<file path="src/rtl/gpio_sync_debounce_pkg.sv">
// gpio_sync_debounce_pkg
//   Shared types and helpers for the GPIO debouncer:
//   - db_state_e : debounce FSM states
//   - EDGE_*     : edge_sel encodings for IRQ source selection
//   - edge_event : maps the rise/fall strobes and edge_sel to an IRQ event
package gpio_sync_debounce_pkg;

  typedef enum logic [1:0] {
    STABLE_LO = 2'd0,
    QUAL_HI   = 2'd1,
    STABLE_HI = 2'd2,
    QUAL_LO   = 2'd3
  } db_state_e;

  localparam logic [1:0] EDGE_NONE = 2'b00;
  localparam logic [1:0] EDGE_RISE = 2'b01;
  localparam logic [1:0] EDGE_FALL = 2'b10;
  localparam logic [1:0] EDGE_BOTH = 2'b11;

  function automatic logic edge_event(input logic [1:0] sel,
                                      input logic       rise,
                                      input logic       fall);
    logic want_rise;
    logic want_fall;
    want_rise = (sel == EDGE_RISE) || (sel == EDGE_BOTH);
    want_fall = (sel == EDGE_FALL) || (sel == EDGE_BOTH);
    return (rise && want_rise) || (fall && want_fall);
  endfunction

endpackage

</file>
<file path="src/rtl/debounce_irq_latch.sv">
// debounce_irq_latch
//   Sticky interrupt request with overrun detection. Shared by several
//   peripheral interrupt sources.
//   Ports:
//     clk, nreset   clock, asynchronous active-low reset
//     event_i       one-cycle interrupt event
//     irq_clr       one-cycle clear of irq_o and overrun_o
//     irq_o         sticky request (set wins over clear)
//     overrun_o     event seen while irq_o already pending and not being cleared
module debounce_irq_latch (
  input  logic clk,
  input  logic nreset,
  input  logic event_i,
  input  logic irq_clr,
  output logic irq_o,
  output logic overrun_o
);

  logic irq_q, irq_d;
  logic ovr_q, ovr_d;

  always_comb begin
    irq_d = event_i | (irq_q & ~irq_clr);
    ovr_d = ovr_q;
    // A clear in the same cycle as a new event means software has serviced
    // the old request, so the new one is not an overrun.
    if (irq_clr) begin
      ovr_d = 1'b0;
    end else if (event_i && irq_q) begin
      ovr_d = 1'b1;
    end
  end

  always_ff @(posedge clk or negedge nreset) begin
    if (!nreset) begin
      irq_q <= 1'b0;
      ovr_q <= 1'b0;
    end else begin
      irq_q <= irq_d;
      ovr_q <= ovr_d;
    end
  end

  assign irq_o     = irq_q;
  assign overrun_o = ovr_q;

endmodule

</file>
<file path="src/rtl/gpio_sync_debounce.sv">
// gpio_sync_debounce
//   Debouncer and edge qualifier for an already-synchronized GPIO level.
//   A new level is committed after L = max(db_len,1) consecutive samples.
//   Ports:
//     clk, nreset   clock, asynchronous active-low reset
//     sync_i        synchronized input level
//     en            block enable (0: hold level, drop any candidate)
//     db_len        required stable cycles
//     edge_sel      IRQ source select (none/rise/fall/both)
//     irq_clr       clear irq_o / overrun_o
//     level_o       debounced level
//     rise_o/fall_o one-cycle commit strobes
//     irq_o         sticky interrupt request
//     overrun_o     sticky overrun flag
//   state_q holds the FSM state for observation by checkers.
module gpio_sync_debounce
  import gpio_sync_debounce_pkg::*;
#(
  parameter int CNT_W = 8
) (
  input  logic             clk,
  input  logic             nreset,
  input  logic             sync_i,
  input  logic             en,
  input  logic [CNT_W-1:0] db_len,
  input  logic [1:0]       edge_sel,
  input  logic             irq_clr,
  output logic             level_o,
  output logic             rise_o,
  output logic             fall_o,
  output logic             irq_o,
  output logic             overrun_o
);

  localparam logic [CNT_W-1:0] ONE = CNT_W'(1);

  db_state_e        state_q, state_d;
  logic [CNT_W-1:0] cnt_q, cnt_d;
  logic             level_q, level_d;
  logic             rise_q, rise_d;
  logic             fall_q, fall_d;

  logic [CNT_W-1:0] len_eff;
  logic [CNT_W-1:0] cnt_inc;
  logic             irq_event;

  assign len_eff = (db_len == '0) ? ONE : db_len;
  // Saturating increment; commit normally happens first since L <= max.
  assign cnt_inc = (cnt_q == '1) ? cnt_q : cnt_q + ONE;

  always_comb begin
    state_d = state_q;
    cnt_d   = cnt_q;
    level_d = level_q;
    rise_d  = 1'b0;
    fall_d  = 1'b0;

    if (!en) begin
      state_d = level_q ? STABLE_HI : STABLE_LO;
      cnt_d   = '0;
    end else begin
      unique case (state_q)
        STABLE_LO: begin
          if (sync_i) begin
            if (len_eff == ONE) begin
              state_d = STABLE_HI;
              level_d = 1'b1;
              rise_d  = 1'b1;
              cnt_d   = '0;
            end else begin
              state_d = QUAL_HI;
              cnt_d   = ONE;
            end
          end
        end
        QUAL_HI: begin
          if (!sync_i) begin
            state_d = STABLE_LO;
            cnt_d   = '0;
          end else if (cnt_inc >= len_eff) begin
            // >= so that shrinking db_len mid-qualification commits at once.
            state_d = STABLE_HI;
            level_d = 1'b1;
            rise_d  = 1'b1;
            cnt_d   = '0;
          end else begin
            cnt_d = cnt_inc;
          end
        end
        STABLE_HI: begin
          if (!sync_i) begin
            if (len_eff == ONE) begin
              state_d = STABLE_LO;
              level_d = 1'b0;
              fall_d  = 1'b1;
              cnt_d   = '0;
            end else begin
              state_d = QUAL_LO;
              cnt_d   = ONE;
            end
          end
        end
        QUAL_LO: begin
          if (sync_i) begin
            state_d = STABLE_HI;
            cnt_d   = '0;
          end else if (cnt_inc >= len_eff) begin
            state_d = STABLE_LO;
            level_d = 1'b0;
            fall_d  = 1'b1;
            cnt_d   = '0;
          end else begin
            cnt_d = cnt_inc;
          end
        end
        default: begin
          state_d = STABLE_LO;
          cnt_d   = '0;
        end
      endcase
    end
  end

  always_ff @(posedge clk or negedge nreset) begin
    if (!nreset) begin
      state_q <= STABLE_LO;
      cnt_q   <= '0;
      level_q <= 1'b0;
      rise_q  <= 1'b0;
      fall_q  <= 1'b0;
    end else begin
      state_q <= state_d;
      cnt_q   <= cnt_d;
      level_q <= level_d;
      rise_q  <= rise_d;
      fall_q  <= fall_d;
    end
  end

  // Event taken from the registered strobes, so irq_o follows one cycle later.
  assign irq_event = edge_event(edge_sel, rise_q, fall_q);

  debounce_irq_latch u_irq_latch (
    .clk       (clk),
    .nreset    (nreset),
    .event_i   (irq_event),
    .irq_clr   (irq_clr),
    .irq_o     (irq_o),
    .overrun_o (overrun_o)
  );

  assign level_o = level_q;
  assign rise_o  = rise_q;
  assign fall_o  = fall_q;

endmodule

</file>
<file path="config.mk">
export PLATFORM = asap7
export DESIGN_NAME = gpio_sync_debounce
export DESIGN_NICKNAME = d
export VERILOG_FILES = /design/src/rtl/gpio_sync_debounce_pkg.sv /design/src/rtl/debounce_irq_latch.sv /design/src/rtl/gpio_sync_debounce.sv
export SDC_FILE = /design/constraint.sdc
export NUM_CORES = 1
export LEC_CHECK = 0
export BUFFER_PORTS_ARGS = -buffer_cell BUFx2_ASAP7_75t_R
export CAP_MARGIN = 10
export CORE_MARGIN = 2
export CORE_UTILIZATION = 40
export CORNER = BC
export CTS_CLUSTER_DIAMETER = 5
export DETAILED_ROUTE_END_ITERATION = 6
export PLACE_DENSITY = 0.59
export SYNTH_ARGS = -nofsm -noshare
export SYNTH_HDL_FRONTEND = slang
export SYNTH_SLANG_ARGS = --single-unit
export TNS_END_PERCENT = 20
</file>
<file path="constraint.sdc">
# times in ps, capacitances in fF
create_clock -name clk -period 250 [get_ports clk]
set_input_delay 12.5 -clock clk [delete_from_list [all_inputs] [get_ports clk]]
set_output_delay 12.5 -clock clk [all_outputs]
set_load 3 [all_outputs]
</file>
==> impl_metrics.yaml, run 1 <==
synth:
  cell_with_the_most_instances_after_synthesis: "INVx1"
  ys_top_cells_by_area: "DFFASRHQNx1 31%, AO21x1 5.7%, OA21x2 5.6%, AOI211x1 4.8%, INVx1 4.5%"
  synth_top_area_cell: "DFFASRHQNx1"
  synth_top_area_share_pct: 31.0
  synth.ff_latch_count: 15
  synthDistinctLibCells: 31
  syn_area_um2: 18.3
  synthFlopType: "DFFASRHQNx1"
  synth_async_sr_flop_share_pct: 100
  synth.top_cells.by_count: "19 x INVx1, 15 x DFFASRHQNx1, 12 x AO21x1, 10 x OA21x2, 7 x OA211x2"
  ys_seq_area_share_pct: 31.0
  synthesis.yosys.warnings: 1
  avgSynthCellArea_um2: 0.132
  synth_instances: 139
final_layout:
  antenna_diode_count: 0
  drive_gt1_share_pct: 44.8
  final_cells: 251
  nNetsFinal: 219
  syn_to_final_growth_pct: 34.1
  post-route-util_pct: 56.7
power:
  clock_network_power_share_pct: 22.0
  power.static_leakage_nw: 14.4
  largest_voltage_drop_on_the_vdd_net_v: 0.00254
  switching_power_as_a_share_of_total_power_pct: 37.2
  power.density_nw_per_um2: 13600
  seqPwrFrac_pct: 26.4
  share_comb_of_total_power_pct: 51.6
  cell_internal_pwr_mw: 0.210
  power_switching_mw: 0.125
route:
  route.detailed.drc: 0
  drt_iter0_drc: 38
  wl_um: 404
  avgViaCountPerCell: 6.37
  antenna_left: 0
  vias: 1598
  initial_drt_pass_iterations: 2
  avgRoutedWirePerCell_um: 1.61
cts:
  clock_tree_from_tritoncts: "built"
  maximum_buffer_depth_of_the_clock_tree: 2
  htree_num_levels: 1
  cts.clk_slew.worst_paths_ps: 21
  clock_sinks: 15
  clk_root_buffer_cell: "BUFx2"
  cts-buffers-inserted: 3
  worst_skew_pair.late_latency_ps: 32
global_routing:
  grt_start_max_net_pins: 16
  grt_pass1_wl_um: 678
  grt-ovfl-total: 0
  grt.total_usage_pct: 4.51
  via_count_of_the_first_global_routing_pass: 1478
floorplanning:
  die_width_um: 10.8
  die_y_um: 10.8
  initial_utilization_pct: 42.2
  die_area_um2: 116
  core.rowCount: 24
  num_io_pins: 20
  floorplan.core_area_um2: 43.4
setup_path:
  worstSetupPathType: "reg2reg"
  setup.worst_path.end_class: "flip-flop"
  critical_path.max_fanout: 7
  path_common_cell: "OR5x1"
  crit_arrival_ps: 303
  timing.reg2reg.worst_path_depth: 8
  timing.critical_path.from_type: "flip-flop"
  critical_path.max_stage_delay_ps: 51
  timing.critical_path.cells: "OR5x2 -> OR5x1 -> AND3x1 -> OA21x2 -> OR4x1 -> AND3x2 -> OR5x1 -> OA211x2"
  crit_path_top_delay_cell: "OR5x2"
  critPathRequiredTime_ps: 279
run:
  drv.max_cap_violation_count: 0
timing:
  timing.final.ws_setup_ps: -23.6
  finalSetupViolCount: 12
  final_min_period_over_clock_period_pct: 109
  rsz_0062_raised_after_global_routing: "true"
  fmax_mhz: 3650
  worst-slew-pin-transition_ps: 49.1
  finalMaxSlewViolations: 0
  report.final.hold_viol_count: 0
  fin_worst_skew_ps: 2.41
  relSlewSlack_pct: 84.7
  final.hold.worst_slack_ps: 2.48
  period_needed_ps: 274
hold_path:
  timing.hold.worst.class: "in2reg"
  holdPathStages: 4
place:
  detailedPlacementHpwl_um: 332
  numPlacedInstances: 236
  buffer_ports.inserted: 19
  gp_routability_congestion: 0.542
outcome:
  violations: "setup timing"
  outcome: "finished with violations"
cell type report:
class	instances	area [µm²]
inverters	19	0.831
tie cells	15	0.656
multi-input cells	96	11.1
flip-flops and latches	15	5.69
well taps	48	1.40
repair buffers	54	4.48
fillers	245	18.8
clock buffers	4	0.452
per-layer routing:
layer | track usage [%] | vias to the layer above | share of wire (%) | wire [µm]
M1 | - | 620 | - | -
M4 | 1.60 | 18 | 8.4 | 34
M2 | 9.67 | 870 | 38 | 154
M7 | 0 | - | 0 | 0
M6 | 0 | 0 | 0 | 0
M3 | 9.04 | 90 | 49 | 197
M5 | 1.54 | 0 | 4.5 | 18
per-stage QoR:
stage | power (mW) | setup TNS [ps] | area (µm²) | setup slack, ps
4_1_cts | 0.336 | -146 | 24.4 | -22.1
2_1_floorplan | 0.215 | -162 | 18.9 | -34.2
6_report | 0.335 | -167 | 24.6 | -23.6
3_5_place_dp | 0.244 | -220 | 23.1 | -21.9
5_1_grt | 0.346 | -243 | 24.6 | -28.1
3_3_place_gp | 0.242 | -201 | 23.1 | -20.5
placed cells by master (no fill, tap or decap), types with 2 or more instances in the layout:
cell type,count
OR3x1,5
NOR2x1,5
INVx1,19
BUFx3,27
OAI21x1,4
OAI22x1,4
XOR2x2,2
BUFx6f,2
AO32x1,2
TIEHIx1,15
OR5x1,2
OA21x2,10
OR2x2,2
NAND2x1,4
AND3x1,6
OR4x1,6
BUFx2,28
AOI221x1,2
AND4x1,2
AO21x1,12
XNOR2x2,4
OA211x2,7
NOR3x1,3
DFFASRHQNx1,15
AOI211x1,5
path summary, 6_finish.rpt:
| path | start | end | slack (ps) |
|---|---|---|---|
| setup / recovery | cnt_q[1] | level_o | -24 |
| hold / removal | edge_sel[0] | u_irq_latch.irq_o | 2 |
| setup reg to reg | cnt_q[1] | level_o | -24 |
| hold reg to reg | u_irq_latch.overrun_o | u_irq_latch.overrun_o | 50 |
| max in group asynchronous | nreset | cnt_q[7] | 233 |
| min in group asynchronous | nreset | u_irq_latch.overrun_o | 6 |
power by group through the flow:
stage	Clock (mW)	Sequential, mW	Combinational (mW)
4_1_cts	0.0744	0.0886	0.173
6_report	0.0737	0.0885	0.173
5_1_grt	0.0768	0.0894	0.180
3_3_place_gp	0	0.0903	0.152
2_1_floorplan	0	0.0862	0.129
3_5_place_dp	0	0.0904	0.153
sequential cells by signal, indices dropped and copies added (netlist names):
register,cells
level_o,1
state_q,2
fall_o,1
u_irq_latch.overrun_o,1
cnt_q,8
u_irq_latch.irq_o,1
rise_o,1
kinds of logic (layout without fill, tap and decap cells):
| kind of cell | Yosys count | after routing | share of synthesized area [%] |
|---|---|---|---|
| AOI/OAI and AO/OA | 49 | 49 | 32.3 |
| xor gates and xnor gates | 6 | 6 | 5.25 |
| adders and majority gates | 1 | 1 | 0.716 |
| buffers and inverters | 27 | 77 | 8.99 |
| DFF | 15 | 15 | 31.0 |
| other | 1 | 15 | 0.239 |
| and+or+nand+nor | 40 | 40 | 21.5 |
worst max-delay path, delay by kind of cell (launching register included):
| family | cells | cell delay, ps |
|---|---|---|
| and+or+nand+nor | 6 | 176 |
| DFF | 1 | 48 |
| AOI/OAI and AO/OA | 2 | 45 |
timing repair:
item	in CTS	in global routing
pin swaps	4	3
hold endpoints to repair	18	0
setup buffers	3	2
hold buffers	6	0
gates resized for setup	3	0
setup endpoints to repair	13	13
(Power assumes the default switching activity.)
==> run 2, diff against run 1 <==
--- a/config.mk
+++ b/config.mk
@@ -10,6 +10,7 @@
 export CORE_MARGIN = 2
 export CORE_UTILIZATION = 40
 export CORNER = BC
+export CTS_BUF_LIST = BUFx4_ASAP7_75t_R
 export CTS_CLUSTER_DIAMETER = 5
 export DETAILED_ROUTE_END_ITERATION = 6
 export PLACE_DENSITY = 0.59
==> run 2 against run 1 <==
  * Routed wire length increased by 0.50%
  * The run still ends with setup timing unresolved
  * Critical path type unchanged
  * Core utilization increased by 0.34 points
  * Global-route usage about the same
==> impl_metrics.yaml, run 2 (same netlist as run 1, synthesis figures left out) <==
power:
  power.density_nw_per_um2: 13100
  power.static_leakage_nw: 14.6
  largest_voltage_drop_on_the_vdd_net_v: 0.00273
setup_path:
  reg2reg_setup_slack_ps: -22
  timing.reg2reg.worst_path_depth: 8
  crit_arrival_ps: 307
  rr_startpoint: "cnt_q[2]"
  path_common_cell: "OR5x1"
  critical_path.startpoint: "cnt_q[2]"
  crit_path_top_delay_cell: "OR5x2"
  critPathRequiredTime_ps: 285
  setup.worst_path.end_class: "flip-flop"
  timing.critical_path.from_type: "flip-flop"
  reg_to_reg_end: "level_o"
  worstSetupPathType: "reg2reg"
  timing.critical_path.cells: "OR5x2 -> OR5x1 -> AND3x1 -> OA21x2 -> OR4x1 -> AND3x2 -> OR5x1 -> OA211x2"
  critical_path.max_stage_delay_ps: 50
  critical_path.max_fanout: 7
floorplanning:
  die_width_um: 10.8
  initial_utilization_pct: 42.2
  core.rowCount: 24
  die_y_um: 10.8
  num_io_pins: 20
  die_area_um2: 116
  floorplan.core_area_um2: 43.4
final_layout:
  final_common_cell: "BUFx3"
  syn_to_final_growth_pct: 34.9
  post-route-util_pct: 57.0
  antenna_diode_count: 0
  final_cells: 254
  largest_register_ff_count: 8
  post-route-cell-area_um2: 24.7
  fillerInstances: 245
  layout_top_registers: "cnt_q (8), state_q (2)"
  most-common-layout-cells: "28 x BUFx3, 27 x BUFx2, 19 x INVx1"
  drive_gt1_share_pct: 45.6
  nNetsFinal: 222
  registers.top_by_ff_count: "cnt_q"
timing:
  worst-slew-pin-transition_ps: 49.0
  fin_worst_skew_ps: 2.02
  setup-tns-final_ps: -146
  final_min_period_over_clock_period_pct: 109
  report.final.hold_viol_count: 0
  finalSetupViolCount: 12
  finalMaxSlewViolations: 0
  period_needed_ps: 272
  fmax_mhz: 3680
  rsz_0062_raised_after_global_routing: "true"
  relSlewSlack_pct: 84.7
  timing.final.ws_setup_ps: -22.1
route:
  wirelength_m2_um: 153
  m3RoutedLength_um: 205
  avgRoutedWirePerCell_um: 1.60
  antenna_left: 0
  route.detailed.drc: 0
  drt_iter0_drc: 39
  avgViaCountPerCell: 6.36
  vias: 1616
  initial_drt_pass_iterations: 2
  wl_um: 406
  route.m4.wl_um: 32
cts:
  cts.clk_slew.worst_paths_ps: 15
  clock_tree_from_tritoncts: "built"
  clock_sinks: 15
  cts-buffers-inserted: 3
  worst_skew_pair.late_latency_ps: 38
  htree_num_levels: 1
  clk_root_buffer_cell: "BUFx4"
  maximum_buffer_depth_of_the_clock_tree: 2
outcome:
  violations: "setup timing"
  outcome: "finished with violations"
global_routing:
  grtUsagem3_pct: 9.18
  grt.total_usage_pct: 4.54
  globalRoutem4Util_pct: 1.64
  global_route.peak_usage_layer: "M2"
  grt-ovfl-total: 0
  groute.layer.m2.usage_pct: 9.67
  via_count_of_the_first_global_routing_pass: 1506
  grt_start_max_net_pins: 16
  grt_pass1_wl_um: 681
place:
  numPlacedInstances: 236
  pre_cts_slack_ps: -21.9
  detailedPlacementHpwl_um: 332
  buffer_ports.inserted: 19
  placement.cell_area_um2: 23.1
  gp_routability_congestion: 0.542
run:
  drv.max_cap_violation_count: 0
hold_path:
  timing.hold.worst.class: "in2async"
run 2: cell types whose count changed in the layout (fill, tap and decap cells not counted):
cell / previous run / this run
BUFx4: 0 / 3
BUFx3: 27 / 28
BUFx2: 28 / 27
INVx2: 0 / 1
BUFx12: 1 / 0
run 2: stage by stage:
step / total power [mW] / hold WS (ps)
global placement: 0.242 / 18.5
finish: 0.323 / 1.65
detailed placement: 0.244 / 18.2
CTS: 0.324 / 1.53
floorplan: 0.215 / -4.40
global route: 0.335 / 2.72
run 2: cell type report:
class	count	area [µm²]	share of cell area (%)
flip-flops and latches	15	5.69	23.0
multi-input cells	96	11.1	44.8
clock inverters	1	0.0583	0.236
repair buffers	57	4.71	19.0
inverters	19	0.831	3.36
clock buffers	3	0.306	1.24
tie cells	15	0.656	2.65
well taps	48	1.40	5.66
run 2: worst max-delay path by stage:
stage | depth (start not counted) | end | slack [ps]
floorplan | 10 | level_o | -34
global placement | 9 | level_o | -21
detailed placement | 8 | level_o | -22
CTS | 8 | level_o | -21
global route | 8 | level_o | -27
finish | 8 | level_o | -22
run 2: power by group:
group	switching (mW)	leakage, nW	internal (mW)	total, mW
Combinational	0.0800	12.8	0.0937	0.174
Sequential	0.0143	1.55	0.0746	0.0889
Clock	0.0303	0.261	0.0300	0.0603
Total	0.125	14.6	0.198	0.323
run 2: per-layer routing:
metal / part of all wire, % / vias to the layer above
M7: 0 / -
M1: - / 626
M3: 50 / 81
M5: 3.4 / 0
M4: 7.9 / 14
M6: 0 / 0
M2: 38 / 895
run 2: repair_timing:
action,4_1_cts,5_1_grt
setup endpoints to repair,13,13
resized for setup,3,0
endpoints found under the hold margin,18,0
setup buffers,4,2
hold buffers,8,0
pin swaps,6,3
run 2: worst max-delay path, delay by kind of cell (launching register included):
kind / cells / cell delay (ps)
AND/OR/NAND/NOR: 6 / 175
AO/OA/AOI/OAI: 2 / 45
flip-flops: 1 / 47
==> run 3, diff against run 2 <==
--- a/config.mk
+++ b/config.mk
@@ -14,7 +14,10 @@
 export CTS_CLUSTER_DIAMETER = 5
 export DETAILED_ROUTE_END_ITERATION = 6
 export PLACE_DENSITY = 0.59
+export SLEW_MARGIN = 5
 export SYNTH_ARGS = -nofsm -noshare
 export SYNTH_HDL_FRONTEND = slang
+export SYNTH_HIERARCHICAL = 1
+export SYNTH_MINIMUM_KEEP_SIZE = 0
 export SYNTH_SLANG_ARGS = --single-unit
 export TNS_END_PERCENT = 20
==> run 3 against run 2 <==
  * The flow still finishes with violations (setup timing)
  * First-iteration DRC count is 13% higher
  * Fmax is 6.5% higher
  * Final cell count is 3.9% higher
  * Global-route usage is 0.22 points higher
  * Clock skew is 0.22 ps lower
  * Worst setup slack better by 17 ps
  * Clock power hardly changed
  * Largest power group unchanged
  * Highest routed layer unchanged
==> impl_metrics.yaml, run 3 <==
outcome:
  outcome: "finished with violations"
  violations: "setup timing"
floorplanning:
  die_y_um: 11.0
  die_area_um2: 122
  die_width_um: 11.0
  core.rowCount: 25
  floorplan.core_area_um2: 47.0
  initial_utilization_pct: 42.3
  num_io_pins: 20
global_routing:
  grt_pass1_wl_um: 767
  grt-ovfl-total: 0
  via_count_of_the_first_global_routing_pass: 1707
  grt_start_max_net_pins: 16
  grt.total_usage_pct: 4.76
final_layout:
  post-route-cell-area_um2: 25.8
  most-common-layout-cells: "24 x BUFx2, 23 x BUFx3, 20 x INVx1"
  layout_top_registers: "cnt_q (8), state_q (2)"
  largest_register_ff_count: 8
  antenna_diode_count: 0
  nNetsFinal: 230
  registers.top_by_ff_count: "cnt_q"
  final_cells: 264
  final_common_cell: "BUFx2"
  fillerInstances: 252
  syn_to_final_growth_pct: 30.0
  drive_gt1_share_pct: 43.0
  post-route-util_pct: 54.9
  multi_input_comb_area_um2: 12.4
  area.sequential_um2: 5.69
run:
  drv.max_cap_violation_count: 0
synth:
  ys_seq_area_share_pct: 28.6
  avgSynthCellArea_um2: 0.128
  syn_area_um2: 19.9
  synthDistinctLibCells: 41
  synth_async_sr_flop_share_pct: 100
  cell_with_the_most_instances_after_synthesis: "INVx1"
  ys_top_cells_by_area: "DFFASRHQNx1 29%, AND3x1 4.4%, INVx1 4.4%, OAI21x1 4.1%, AND2x2 3.5%"
  synthesis.yosys.warnings: 33
  synthFlopType: "DFFASRHQNx1"
  synth_top_area_share_pct: 28.6
  synth_instances: 155
  synth.top_cells.by_count: "20 x INVx1, 15 x DFFASRHQNx1, 10 x AND3x1, 8 x AND2x2"
  synth_top_area_cell: "DFFASRHQNx1"
  synth.ff_latch_count: 15
timing:
  period_needed_ps: 255
  relSlewSlack_pct: 82.1
  finalMaxSlewViolations: 0
  final.hold.worst_slack_ps: 1.87
  report.final.hold_viol_count: 0
  fin_worst_skew_ps: 1.80
  worst-slew-pin-transition_ps: 57.4
  fmax_mhz: 3920
  rsz_0062_raised_after_global_routing: "true"
  final_min_period_over_clock_period_pct: 102
  timing.final.ws_setup_ps: -5.38
  finalSetupViolCount: 3
place:
  gp_routability_congestion: 0.519
  detailedPlacementHpwl_um: 353
  numPlacedInstances: 244
  placement.cell_area_um2: 23.9
  buffer_ports.inserted: 19
power:
  power.static_leakage_nw: 15.9
  switching_power_as_a_share_of_total_power_pct: 40.8
  seqPwrFrac_pct: 30.6
  total_power_after_layout_mw: 0.310
  cell_internal_pwr_mw: 0.183
  power.density_nw_per_um2: 12000
  share_comb_of_total_power_pct: 49.9
  clock_network_power_share_pct: 19.5
  largest_voltage_drop_on_the_vdd_net_v: 0.00385
  power_switching_mw: 0.126
setup_path:
  timing.critical_path.from_type: "flip-flop"
  crit_arrival_ps: 289
  crit_path_top_delay_cell: "OR5x2"
  critPathRequiredTime_ps: 283
  critical_path_buf_inv_count: 0
  worstSetupPathType: "reg2reg"
  critical_path.max_fanout: 7
  setup.worst_path.end_class: "flip-flop"
  timing.critical_path.cells: "OR5x2 -> OR3x1 -> AO22x1 -> AO221x1 -> OA22x2 -> AND5x1 -> OR4x1"
  timing.critical_path.max_delay_family: "simple AND/OR/NAND/NOR gates"
  critical_path.max_stage_delay_ps: 52
cts:
  maximum_buffer_depth_of_the_clock_tree: 2
  cts-buffers-inserted: 3
  clock_tree_from_tritoncts: "built"
  clock_sinks: 15
  htree_num_levels: 1
  clk_root_buffer_cell: "BUFx4"
  worst_skew_pair.late_latency_ps: 38
  cts.clk_slew.worst_paths_ps: 15
route:
  avgRoutedWirePerCell_um: 1.79
  wirelength_m2_um: 166
  vias: 1712
  wl_um: 472
  route.m4.wl_um: 31
  maxUsedRoutingLayer: "M5"
  m3RoutedLength_um: 247
  avgViaCountPerCell: 6.48
  initial_drt_pass_iterations: 3
  antenna_left: 0
  drt_iter0_drc: 44
  route.detailed.drc: 0
hold_path:
  timing.hold.worst.class: "in2async"
run 3: cell count changes in the layout (fill, tap and decap cells not counted), moves of 3 or more:
cell / delta
AND2x2: +7
AO21x1: -7
OA21x2: -6
BUFx3: -5
OA211x2: -5
AND3x1: +4
AOI211x1: -4
OA22x2: +4
AO22x1: +3
AOI21x1: +3
BUFx2: -3
OAI21x1: +3
run 3: cell families after synthesis:
kind of cell | count (synthesis) | share of synthesized area [%]
AOI/OAI and AO/OA | 44 | 29.2
xor gates and xnor gates | 3 | 2.42
buffers and inverters | 32 | 9.98
DFF | 15 | 28.6
other | 2 | 0.440
and+or+nand+nor | 59 | 29.3
run 3: tightest hold or removal path, delay by kind of cell:
kind     cells  cell delay [ps]
buf+inv      3               48
run 3: power by group through the flow:
stage	sequential [mW]	combinational, mW	clock [mW]
2_1_floorplan	0.0879	0.116	0
3_3_place_gp	0.0939	0.135	0
3_5_place_dp	0.0944	0.136	0
4_1_cts	0.0946	0.154	0.0617
5_1_grt	0.0956	0.160	0.0649
6_report	0.0946	0.155	0.0605
run 3: final timing paths:
path,start,endpoint,slack (ps),cells past startpoint
setup / recovery,cnt_q[1],state_q[1],-5,7
hold / removal,nreset,rise_o,2,3
setup reg to reg,cnt_q[1],state_q[1],-5,7
hold reg to reg,u_irq_latch/overrun_o,u_irq_latch/overrun_o,51,2
max in group asynchronous,nreset,state_q[1],238,3
min in group clk,irq_clr,u_irq_latch/overrun_o,6,4
run 3: what timing repair did:
item	4_1_cts	5_1_grt
setup buffers	8	1
pin swaps	6	2
setup endpoints to repair	13	13
gates cloned	2	0
hold buffers	5	0
gates resized for setup	1	1
endpoints found under the hold margin	17	0
run 3: metal layers:
layer / vias up / track usage [%]
M3: 86 / 10.4
M4: 20 / 1.27
M6: 0 / 0
M1: 666 / -
M5: 0 / 1.78
M7: - / 0
M2: 940 / 9.55
run 3: cell type report:
cell class	count	area share [%]
multi-input cells	108	48.0
flip-flops and latches	15	22.0
repair buffers	51	16.8
well taps	50	5.64
inverters	21	3.61
tie cells	15	2.54
clock buffers	3	1.19
clock inverters	1	0.226
run 3: metrics by stage:
stage,TNS (ps),setup slack (ps)
final,-12.8,-5.38
after global placement,-23.3,-7.35
after global routing,-37.2,-9.55
after floorplan,-103,-17.1
after detailed placement,-60.3,-12.3
after CTS,-13.0,-5.57
